--- src/rtl/deserializer8_rtl.sv ---
// Collects eight consecutive words from a valid/ready input stream and presents
// them together as one frame on eight parallel output slots.
module deserializer8_rtl #(
    parameter int p_nbits = 32
) (
    input  logic               clk,
    input  logic               reset,
    input  logic               in_val,
    output logic               in_rdy,
    input  logic [p_nbits-1:0] in_msg,
    output logic               out_val,
    input  logic               out_rdy,
    output logic [p_nbits-1:0] out0,
    output logic [p_nbits-1:0] out1,
    output logic [p_nbits-1:0] out2,
    output logic [p_nbits-1:0] out3,
    output logic [p_nbits-1:0] out4,
    output logic [p_nbits-1:0] out5,
    output logic [p_nbits-1:0] out6,
    output logic [p_nbits-1:0] out7,
    output logic [2:0]         count
);

    // state | meaning
    // FILL  | accepting words into slot[count]
    // FULL  | frame complete, waiting for the consumer
    localparam logic [0:0] ST_FILL = 1'b0;
    localparam logic [0:0] ST_FULL = 1'b1;

    logic [0:0]         state_q, state_d;
    logic [2:0]         count_q, count_d;
    logic [p_nbits-1:0] slot_q [8];
    logic [7:0]         slot_we;
    logic               in_xfer;
    logic               out_xfer;

    // Handshake outputs depend only on the state register.
    assign in_rdy   = (state_q == ST_FILL);
    assign out_val  = (state_q == ST_FULL);
    assign in_xfer  = in_val && in_rdy;
    assign out_xfer = out_val && out_rdy;
    assign slot_we  = in_xfer ? (8'(1) << count_q) : 8'd0;

    always_comb begin
        state_d = state_q;
        count_d = count_q;
        if (in_xfer) begin
            count_d = count_q + 3'd1;
            if (count_q == 3'd7) begin
                state_d = ST_FULL;
            end
        end else if (out_xfer) begin
            state_d = ST_FILL;
            count_d = 3'd0;
        end
    end

    always_ff @(posedge clk) begin
        if (reset) begin
            state_q <= ST_FILL;
            count_q <= 3'd0;
            for (int k = 0; k < 8; k++) begin
                slot_q[k] <= '0;
            end
        end else begin
            state_q <= state_d;
            count_q <= count_d;
            for (int k = 0; k < 8; k++) begin
                if (slot_we[k]) begin
                    slot_q[k] <= in_msg;
                end
            end
        end
    end

    assign count = count_q;
    assign out0  = slot_q[0];
    assign out1  = slot_q[1];
    assign out2  = slot_q[2];
    assign out3  = slot_q[3];
    assign out4  = slot_q[4];
    assign out5  = slot_q[5];
    assign out6  = slot_q[6];
    assign out7  = slot_q[7];

endmodule

--- config.mk ---
export PLATFORM = ihp-sg13g2
export DESIGN_NAME = deserializer8_rtl
export DESIGN_NICKNAME = d
export VERILOG_FILES = /design/src/rtl/deserializer8_rtl.sv
export SDC_FILE = /design/constraint.sdc
export NUM_CORES = 1
export LEC_CHECK = 0
export ABC_AREA = 1
export BUFFER_PORTS_ARGS = -buffer_cell sg13g2_buf_4
export CAP_MARGIN = 20
export CORE_MARGIN = 20
export CORE_UTILIZATION = 41
export CTS_BUF_LIST = sg13g2_buf_8 sg13g2_buf_16
export CTS_CLUSTER_DIAMETER = 150
export DETAILED_ROUTE_END_ITERATION = 10
export GPL_TIMING_DRIVEN = 0
export SYNTH_ARGS = -nofsm -noshare
export SYNTH_HDL_FRONTEND = slang
export SYNTH_SLANG_ARGS = --single-unit
export TNS_END_PERCENT = 20
--- constraint.sdc ---
create_clock -name clk -period 1.15 [get_ports clk]
set_input_delay 0.115 -clock clk [delete_from_list [all_inputs] [get_ports clk]]
set_output_delay 0.115 -clock clk [all_outputs]
set_load 0.01 [all_outputs]
==> results of run 1 <==
power groups by stage:
| stage | Combinational (mW) | Sequential [mW] | Clock (mW) |
|---|---|---|---|
| 2_1_floorplan | 0.618 | 12.6 | 0 |
| 3_3_place_gp | 1.14 | 12.6 | 0 |
| 3_5_place_dp | 1.24 | 12.6 | 0 |
| 4_1_cts | 1.38 | 12.5 | 8.53 |
| 5_1_grt | 1.58 | 12.5 | 8.84 |
| 6_report | 1.46 | 12.5 | 8.50 |
layer usage:
| metal | vias to the layer above | GRT usage | wire length (um) |
|---|---|---|---|
| Metal4 | 2 | 0.00249 | 1560 |
| Metal5 | - | 0 | 9 |
| Metal1 | 5359 | - | - |
| Metal2 | 4816 | 0.270 | 33000 |
| Metal3 | 165 | 0.183 | 28500 |
kinds of logic (layout without fill, tap and decap cells):
group / count (synthesis) / in the layout / share of synthesized area
buf+inv: 139 / 575 / 0.0960
flops: 260 / 260 / 0.585
simple gates: 821 / 821 / 0.316
compound gates: 7 / 7 / 0.00341
other cells: 1 / 260 / 0.000333
worst min-delay path, stage by stage:
cell and delay [ns]:
buf_1 0.14, nand3_1 0.07, nand2_1 0.04
cells in the mapped netlist:
| master | instances | area share |
|---|---|---|
| buf_1 | 43 | 0.014 |
| nand2_2 | 53 | 0.026 |
| a21oi_1 | 2 | 0.00083 |
| nor2b_2 | 2 | 0.0012 |
| nor3_2 | 2 | 0.0015 |
| nor3_1 | 1 | 0.00042 |
| buf_4 | 24 | 0.016 |
| o21ai_1 | 3 | 0.0012 |
| buf_2 | 29 | 0.012 |
| inv_2 | 2 | 0.00067 |
| nand4_1 | 5 | 0.0025 |
| buf_16 | 12 | 0.025 |
| nor2b_1 | 29 | 0.012 |
| inv_4 | 1 | 0.00050 |
| nor2_1 | 6 | 0.0020 |
| a21oi_2 | 2 | 0.0013 |
| buf_8 | 23 | 0.025 |
| dfrbpq_1 | 260 | 0.58 |
| tiehi | 1 | 0.00033 |
| nand2_1 | 384 | 0.13 |
| inv_1 | 4 | 0.0010 |
| nand3_1 | 334 | 0.14 |
| inv_16 | 1 | 0.0016 |
| nor2_2 | 5 | 0.0025 |
worst min-delay path by stage:
stage	start	end	slack [ns]
final	in_msg[9]	slot_q[0][73]	0.10
after global placement	slot_q[1][46]	slot_q[1][46]	0.28
after floorplan	slot_q[0][0]	out0[0]	0.29
after global routing	in_msg[26]	slot_q[0][58]	0.09
after detailed placement	slot_q[1][123]	slot_q[1][123]	0.28
after CTS	in_msg[30]	slot_q[1][62]	0.08
timing repair:
item / CTS / global route
setup endpoints to repair: 252 / 236
gates resized for setup: 163 / 81
setup buffers: 25 / 7
pin swaps: 92 / 22
through the flow:
step	cells	TNS (ns)	total power, mW
floorplan	1487	0	13.3
finish	1923	-2.57	22.5
CTS	1916	-4.92	22.4
detailed placement	1841	-111.41	13.9
global placement	1750	-6.17	13.8
global route	1923	-13.44	23.0
layout make-up:
| class | instances | area [um2] |
|---|---|---|
| Buffer | 131 | 2210 |
| Clock buffer | 49 | 2030 |
| Clock inverter | 1 | 10.9 |
| Fill cell | 2620 | 20000 |
| Inverter | 8 | 87.1 |
| Multi-Input combinational cell | 828 | 7050 |
| Sequential cell | 260 | 12700 |
| Tie cell | 260 | 1890 |
| Timing Repair Buffer | 386 | 6130 |
sequential cells by signal, summed over array words and instances, names as in the netlist:
signal   count
count        3
slot_q     256
out_val      1
==> results by group, run 1 <==
Clock network
  – Skew-Pair Late Insertion Delay: a little over 0.3 ns
  – CTS sink cnt: 260
  – H-tree levels: 3
  – Num CTS Buffers: 42
  – CTS tree: built
  – Clock Tree Root: buf_8
  – Longest Clk Path Bufs: 3
  – Worst-path clk slew: 0.03 ns
  – Hold buffers post-CTS: 0

Synth
  – #FFs+latches synth: 260
  – Sequential element share of the synthesized area: 0.585
  – Synth Cell Area: 21800 um2
  – Syn. warnings: 1
  – Netlist cell types: 24
  – Synth Area per Inst: 17.7 um2
  – Post-Syn Instances: about 1200

Setup path
  – Crit-path most repeated cell: buf_16
  – Worst-path cell chain: inv_4, nand2_2, buf_1, nor2b_2, buf_16, buf_16, buf_16, buf_16, nand3_1, nand2_1
  – Levels on crit path: 10
  – Crit path from: out_val
  – Critical Path Sink Type: flop
  – RR Startpoint: out_val
  – Reg2reg path depth: 10
  – Startpoint types: flop
  – Max incr delay on CP: 0.20 ns
  – End point of the critical path: slot_q[0][121]
  – CP delay by family, top: buffers and inverters
  – CP Data Required Time: 1.33 ns
  – FF-to-FF setup slack: -0.06 ns
  – RR Endpoint: slot_q[0][121]
  – CP Buf/Inv Count: 6
  – Critical path class: flop to flop
  – Critical Path Fanout Max: 8
  – CP Data Arrival Time: between 1 and 1.5 ns
  – Slowest cell on crit path: dfrbpq_2

Pwr
  – Peak supply drop: 40.5 mV
  – P per Cell Area: between 700 and 800 nW/um2
  – Pleak: about 1500 nW
  – Sw Pwr: 3.77 mW
  – Clock Power Share: 0.378
  – Switch share: 0.168
  – Seq pwr share: 0.557
  – Power Internal: 18.7 mW
  – Comb pwr share: 0.065

Drt
  – Pre-antenna DRT Iters: 4
  – WL final: 63000 um
  – Initial DRC Count: 540
  – Antenna viol nets, final: 0
  – Vias per inst: 5.38
  – Drt drc: 0
  – DR WL/cell: 32.8 um
  – Via count: 10300

Cells and area
  – Synthesis-to-layout area growth: 47.5%
  – Most frequent cells in the layout: nand2_1, nand3_1, buf_4
  – Ratio of cells with drive above 1 in the final layout: 0.302
  – Commonest non-fill, non-tap cell in the layout: nand2_1
  – Final net count: ~2000
  – Util after Layout: 0.616
  – Diode count: 0
  – Finished Cell Area: 32100 um2

STA
  – RSZ-0062 raised after global routing: yes
  – Max transition margin: 0.883
  – # setup viols final: 140
  – Slew of the pin with the lowest slew margin: 0.294 ns
  – Skew final: around 0.008 ns
  – Pins over their fanout limit: 0
  – Final period util: 1.05
  – Tmin final: about 1.2 ns
  – Final Hold Slack: 0.104 ns
  – Final hold vios: 0
  – Final setup margin: -0.0570 ns
  – Max-slew violation count: 0
  – F_max: 829 MHz

GRT
  – First-pass GRT wire length: around 90000 um
  – Total track usage: 0.112
  – Remaining global-route overflow: 0
  – Largest net degree at the start of global routing: 9
  – Vias in the first global route: 10800
  – Initial antenna violation count: 0

Die
  – Die X: 271 um
  – DIE AREA: 73200 um2
  – Starting Density: 0.418
  – Die height: 271 um
  – IO Count: 297
  – Total core area: 52100 um2
  – # Taps: 0
  – Row count: 60

Place
  – Worst slack, placed: -0.791 ns
  – Placed cell area: 28100 um2
  – DP HPWL: between 50000 and 60000 um
  – Routability cong.: 0.559
  – IO buf count: between 200 and 300

Worst hold path
  – Hold Crit Class: input pin to flop
  – WHS Path Cells: 3

Job
  – # Max-Cap Violations: 0

Run status
  – Status: complete, but fails checks
  – Failing checks: setup timing
No activity file was read; power rests on OpenSTA's default activity.
==> inputs of run 2 (changes only) <==
Settings changed: PLACE_DENSITY from default to 0.67, SETUP_SLACK_MARGIN from default to 0.02.
Clock period 1.15 ns to 1.1 ns, I/O delays scaled along.
==> run 2 against run 1 <==
  * The flow still finishes with violations (setup timing)
  * First-iteration DRC count down 4.3%
  * Critical path depth up 3
  * Power rose by 4.9%
  * Cell area up 2.7%
  * Sequential cell count unchanged
  * Sequential power is 5% higher
  * Setup slack lost 0.0037 ns
==> results by group, run 2 (synthesis gave the netlist of run 1 again) <==
Cells and area
  – Diode count: 0 (unchanged)
  – Most frequent cells in the layout: nand3_1, nand2_1, buf_4
  – Synthesis-to-layout area growth: 51.5%
  – Filler cells: 2526 (-3.6%)
  – Area occupied by multi-input gates: 7250 um2 (+2.9%)
  – Sequential Area: 12700 um2 (about the same)
  – Commonest non-fill, non-tap cell in the layout: nand3_1
  – Ratio of cells with drive above 1 in the final layout: 0.335 (+0.0333)
  – Final net count: 1971 (+0.92%)
  – Util after Layout: 0.633 (+0.0167)
  – Max reg flops: 256 (unchanged)
  – Biggest register: slot_q

Drt
  – Antenna viol nets, final: 0 (unchanged)
  – Drt drc: 0 (unchanged)
  – Pre-antenna DRT Iters: 6 (+2)
  – Initial DRC Count: 517 (-4.3%)
  – WL final: 63500 um (+0.84%)
  – DR WL/cell: 32.7 um (about the same)
  – Vias per inst: 5.42 (+0.74%)
  – Via count: 10500 (+1.7%)

Pwr
  – P per Cell Area: 715 nW/um2 (+2.2%)
  – Clock Power Share: 0.375 (-0.003)
  – Switch share: 0.167 (-0.000532)
  – Power Internal: 19.7 mW (+5.0%)
  – Comb pwr share: 0.070 (+0.005)
  – Sw Pwr: 3.95 mW (+4.6%)
  – Seq pwr share: 0.555 (-0.002)
  – Pleak: 1530 nW (-1.5%)
  – Peak supply drop: 20.8 mV (-49%)

GRT
  – Vias in the first global route: 10900 (+0.77%)
  – First-pass GRT wire length: 90300 um (about the same)
  – Remaining global-route overflow: 0 (unchanged)
  – Largest net degree at the start of global routing: 9 (unchanged)
  – Total track usage: 0.111 (about the same)
  – Initial antenna violation count: 0 (unchanged)

Clock network
  – Longest Clk Path Bufs: 3 (unchanged)
  – Clock Tree Root: buf_8
  – Skew-Pair Late Insertion Delay: 0.31 ns (about the same)
  – H-tree levels: 3 (unchanged)
  – Num CTS Buffers: 42 (unchanged)
  – CTS sink cnt: 260 (unchanged)
  – Worst-path clk slew: 0.03 ns (about the same)
  – Hold buffers post-CTS: 0 (unchanged)
  – CTS tree: built

Place
  – IO buf count: 263 (unchanged)
  – Routability cong.: 0.562 (+0.55%)
  – Worst slack, placed: -0.881 ns (-0.0907 ns)
  – DP HPWL: 50400 um (+0.28%)

STA
  – Tmin final: 1.16 ns (-0.0463 ns)
  – Final hold vios: 0 (unchanged)
  – # setup viols final: 72 (-49%)
  – Slew of the pin with the lowest slew margin: 0.279 ns (-0.0149 ns)
  – Final Hold Slack: 0.104 ns (+0.000709 ns)
  – Final setup margin: -0.0607 ns (-0.00368 ns)
  – Max-slew violation count: 0 (unchanged)
  – F_max: 862 MHz (+4.0%)
  – Pins over their fanout limit: 0 (unchanged)
  – RSZ-0062 raised after global routing: yes
  – Max transition margin: 0.889 (+0.00594)
  – Skew final: 0.00449 ns (-0.00359 ns)
  – Final period util: 1.06 (+0.00560)
  – Final setup TNS: -1.92 ns (+0.646 ns)

Job
  – # Max-Cap Violations: 0 (unchanged)

Die
  – DIE AREA: 73200 um2 (unchanged)
  – # Taps: 0 (unchanged)
  – Starting Density: 0.418 (unchanged)
  – Die height: 271 um (unchanged)
  – Total core area: 52100 um2 (unchanged)
  – IO Count: 297 (unchanged)
  – Row count: 60 (unchanged)
  – Die X: 271 um (unchanged)

Run status
  – Failing checks: setup timing
  – Status: complete, but fails checks

Setup path
  – Critical Path Fanout Max: 8 (unchanged)
  – Crit-path most repeated cell: nand2_2
  – CP Data Required Time: 1.28 ns (-0.05 ns)
  – Worst-path cell chain: inv_4, nand2_2, buf_8, nor2b_2, buf_8, nand2_2, buf_8, inv_16, buf_16, buf_16, buf_16, nand2_2, nand2_2
  – Max incr delay on CP: 0.21 ns (about the same)
  – Critical Path Sink Type: flop
  – Startpoint types: flop
  – CP Data Arrival Time: 1.34 ns (-0.05 ns)
  – Critical path class: flop to flop
  – Slowest cell on crit path: dfrbpq_2

Worst hold path
  – Hold Crit Class: input pin to flop
run 2: cell types whose count changed in the layout (fill, tap and decap cells not counted), sizes merged:
| cell | previous run | this run |
|---|---|---|
| buf | 566 | 584 |
run 2: cell type report:
cell class	instances	area share
clock buffer	49	0.0614
timing repair buffer	404	0.201
tie	260	0.0572
sequential	260	0.386
inverter	8	0.00286
multi-input combinational	828	0.220
buffer	131	0.0720
clock inverter	1	0.000330
run 2: critical path, delay by kind of cell (launching register included):
family	cells	cell delay, ns
buffers and inverters	8	0.56
flip-flops	1	0.21
AND/OR/NAND/NOR	5	0.26
run 2: metrics by stage:
step	total power [mW]	cells	area, um2
final	23.6	1941	33000
after floorplan	13.9	1487	23700
after detailed placement	14.5	1841	28100
after global placement	14.4	1750	27500
after global routing	24.1	1941	33000
after CTS	23.6	1931	32200
run 2: layer usage:
layer / GRT usage / vias up / wire [um]
Metal1: - / 5392 / -
Metal2: 0.275 / 4926 / 34000
Metal3: 0.178 / 198 / 28200
Metal4: 0.00296 / 0 / 1390
Metal5: 0 / - / 0
run 2: repair_timing:
action                     in CTS  in global routing
setup buffers                  40                 12
resized for setup             254                 99
pin swaps                      86                 47
setup endpoints to repair     255                243
gates cloned                    0                  0
run 2: worst paths after layout:
check	start	to	slack [ns]	cells after the start
worst max-delay path	out_val	slot_q[1][76]	-0.06	13
worst min-delay path	in_msg[4]	slot_q[1][4]	0.10	3
worst max register to register	out_val	slot_q[1][76]	-0.06	13
worst min register to register	slot_q[1][123]	slot_q[1][123]	0.28	2
run 2: power groups by stage:
stage	logic [mW]	clock network, mW	registers (mW)
after global routing	1.76	9.23	13.1
final	1.64	8.86	13.1
after global placement	1.18	0	13.2
after floorplan	0.646	0	13.2
after detailed placement	1.29	0	13.2
after CTS	1.57	8.89	13.1
==> inputs of run 3 (changes only) <==
Settings changed: PLACE_DENSITY 0.67 to default.
Clock period 1.1 ns to 1.23 ns, I/O delays scaled along.
==> run 3 against run 2 <==
  * The flow still finishes with violations (setup timing)
  * Sequential share of layout area up 1.5 points
  * Register-to-register slack better by 0.04 ns
  * Worst hold slack better by 0.014 ns
  * Setup slack better by 0.044 ns
  * Clock power down 10%
  * Global-route usage down 0.064 points
  * Utilization down 2.3 points
  * Via count down 1.6%
  * Sequential cell count unchanged
  * Maximum frequency down 6.9%
  * Cell area down 3.7%
  * Critical path type unchanged
==> results by group, run 3 (synthesis gave the netlist of run 1 again) <==
Cells and area
  – Ratio of cells with drive above 1 in the final layout: 0.294 (-0.0413)
  – Final net count: 1958 (-0.66%)
  – Commonest non-fill, non-tap cell in the layout: nand2_1
  – Synthesis-to-layout area growth: 45.9%
  – Fin cells: 1928 (-0.67%)
  – Util after Layout: 0.610 (-0.0234)
  – Most frequent cells in the layout: nand2_1, nand3_1, buf_4
  – Biggest register: slot_q
  – Finished Cell Area: 31800 um2 (-3.7%)
  – Diode count: 0 (unchanged)
  – Max reg flops: 256 (unchanged)
  – Filler cells: 2650 (+4.9%)

Pwr
  – Pleak: 1560 nW (+2.1%)
  – P per Cell Area: 661 nW/um2 (-7.6%)
  – Seq pwr share: 0.558 (+0.003)
  – Power Internal: 17.5 mW (-11%)
  – Sw Pwr: 3.53 mW (-11%)
  – Clock Power Share: 0.379 (+0.004)
  – Peak supply drop: 36.6 mV (+76%)
  – Tot Pwr: 21.0 mW (-11%)
  – Comb pwr share: 0.063 (-0.007)
  – Switch share: 0.168 (+0.00104)

STA
  – F_max: 802 MHz (-6.9%)
  – Final setup TNS: -0.0451 ns (+1.87 ns)
  – Max transition margin: 0.888 (about the same)
  – # setup viols final: 5 (-93%)
  – Final hold vios: 0 (unchanged)
  – Skew final: 0.00799 ns (+0.00350 ns)
  – Pins over their fanout limit: 0 (unchanged)
  – Slew of the pin with the lowest slew margin: 0.280 ns (+0.00124 ns)
  – Max-slew violation count: 0 (unchanged)
  – RSZ-0062 raised after global routing: yes
  – Tmin final: 1.25 ns (+0.0856 ns)
  – Final period util: 1.01 (-0.0419)
  – Final setup margin: -0.0163 ns (+0.0444 ns)

Setup path
  – Reg2reg path depth: 11 (-2)
  – Slowest cell on crit path: dfrbpq_2
  – Worst-path cell chain: inv_4, nand2_2, buf_2, nor3_2, buf_8, buf_16, buf_8, buf_16, buf_8, nand3_1, nand2_1
  – Critical Path Fanout Max: 8 (unchanged)
  – Crit-path most repeated cell: buf_8
  – Critical path class: flop to flop
  – Crit path from: out_val
  – RR Endpoint: slot_q[1][37]
  – End point of the critical path: slot_q[1][37]
  – Max incr delay on CP: 0.21 ns (about the same)
  – RR Startpoint: out_val
  – FF-to-FF setup slack: -0.02 ns (+0.04 ns)
  – CP Data Required Time: 1.42 ns (+0.14 ns)
  – CP Data Arrival Time: 1.43 ns (+0.09 ns)
  – Critical Path Sink Type: flop
  – Startpoint types: flop

Die
  – IO Count: 297 (unchanged)
  – Die height: 271 um (unchanged)
  – DIE AREA: 73200 um2 (unchanged)
  – Row count: 60 (unchanged)
  – Die X: 271 um (unchanged)
  – Total core area: 52100 um2 (unchanged)
  – Starting Density: 0.418 (unchanged)
  – # Taps: 0 (unchanged)

GRT
  – Total track usage: 0.111 (-0.000641)
  – First-pass GRT wire length: 89600 um (-0.72%)
  – Remaining global-route overflow: 0 (unchanged)
  – Vias in the first global route: 10800 (-1.6%)
  – Initial antenna violation count: 0 (unchanged)
  – Largest net degree at the start of global routing: 9 (unchanged)

Place
  – Routability cong.: 0.559 (-0.55%)
  – IO buf count: 263 (unchanged)
  – Placed instance count: 1841 (unchanged)
  – DP HPWL: 50300 um (-0.28%)
  – Placed cell area: 28100 um2 (unchanged)

Drt
  – Antenna viol nets, final: 0 (unchanged)
  – Metal4 WL post-DR: 1870 um (+35%)
  – Metal3 wire len: 28400 um (+0.93%)
  – Drt drc: 0 (unchanged)
  – Via count: 10400 (-1.6%)
  – Wire length on Metal2: 32600 um (-4.2%)
  – Pre-antenna DRT Iters: 5 (-1)
  – Initial DRC Count: 522 (+0.97%)
  – Vias per inst: 5.37 (-0.91%)
  – DR WL/cell: 32.6 um (-0.33%)
  – WL final: 62900 um (-1.0%)

Job
  – # Max-Cap Violations: 0 (unchanged)

Clock network
  – Clock Tree Root: buf_8
  – CTS sink cnt: 260 (unchanged)
  – CTS tree: built
  – Worst-path clk slew: 0.03 ns (about the same)
  – Skew-Pair Late Insertion Delay: 0.31 ns (about the same)
  – Num CTS Buffers: 42 (unchanged)
  – H-tree levels: 3 (unchanged)
  – Longest Clk Path Bufs: 3 (unchanged)

Run status
  – Failing checks: setup timing
  – Status: complete, but fails checks

Worst hold path
  – Hold Crit Class: input pin to flop
-- run 3: cell count changes in the layout (fill, tap and decap cells not counted) --
cell and delta:
nand2_2 -69, dfrbpq_2 -2, dfrbpq_1 +2, nand2_1 +69, buf_8 -29, inv_8 -1
buf_4 +23, buf_2 +8, inv_4 +1, buf_16 -15
-- run 3: critical path: cells and delay by family, from the launching register on --
kind,cells,cell delay (ns)
buffers and inverters,7,0.56
flip-flops,1,0.21
AND/OR/NAND/NOR,4,0.36
-- run 3: worst min-delay path by stage --
stage                        start  slack [ns]  cells after the start              to
floorplan           slot_q[1][104]        0.29                      2  slot_q[1][104]
global placement     slot_q[1][46]        0.28                      2   slot_q[1][46]
detailed placement  slot_q[1][123]        0.28                      2  slot_q[1][123]
CTS                     in_msg[27]        0.09                      3   slot_q[1][59]
global route            in_msg[27]        0.10                      3   slot_q[0][91]
finish                   in_msg[8]        0.12                      3   slot_q[1][40]
-- run 3: layer usage --
| layer | global-route usage | part of all wire |
|---|---|---|
| Metal3 | 0.182 | 0.45 |
| Metal5 | 0 | 0.00049 |
| Metal2 | 0.268 | 0.52 |
| Metal4 | 0.00249 | 0.030 |
-- run 3: area by class of cell --
| class | count | area [um2] | share of cell area |
|---|---|---|---|
| timing repair buffer | 391 | 5860 | 0.184 |
| inverter | 8 | 87.1 | 0.00274 |
| clock buffer | 49 | 2030 | 0.0638 |
| multi-input combinational | 828 | 7000 | 0.220 |
| tie | 260 | 1890 | 0.0594 |
| clock inverter | 1 | 10.9 | 0.000342 |
| sequential | 260 | 12700 | 0.401 |
| buffer | 131 | 2180 | 0.0685 |
-- run 3: through the flow --
| step | hold WS [ns] | worst slack (ns) |
|---|---|---|
| after detailed placement | 0.281 | -0.711 |
| after floorplan | 0.289 | 0.252 |
| after global placement | 0.276 | -0.0532 |
| after global routing | 0.102 | -0.0694 |
| after CTS | 0.0898 | -0.0232 |
| final | 0.119 | -0.0163 |
-- run 3: repair_timing --
action                                  in CTS  in global routing
gates resized for setup                    116                 83
hold buffers                                 0                  0
setup buffers                               20                 17
pin swaps                                   22                 80
endpoints found under the setup margin     242                226
endpoints found under the hold margin        0                  0
-- run 3: power by group through the flow --
stage	clock (mW)	combinational, mW	sequential [mW]
floorplan	0	0.578	11.8
global placement	0	1.06	11.8
detailed placement	0	1.16	11.8
finish	7.96	1.32	11.7
global route	8.27	1.43	11.7
CTS	7.98	1.24	11.7
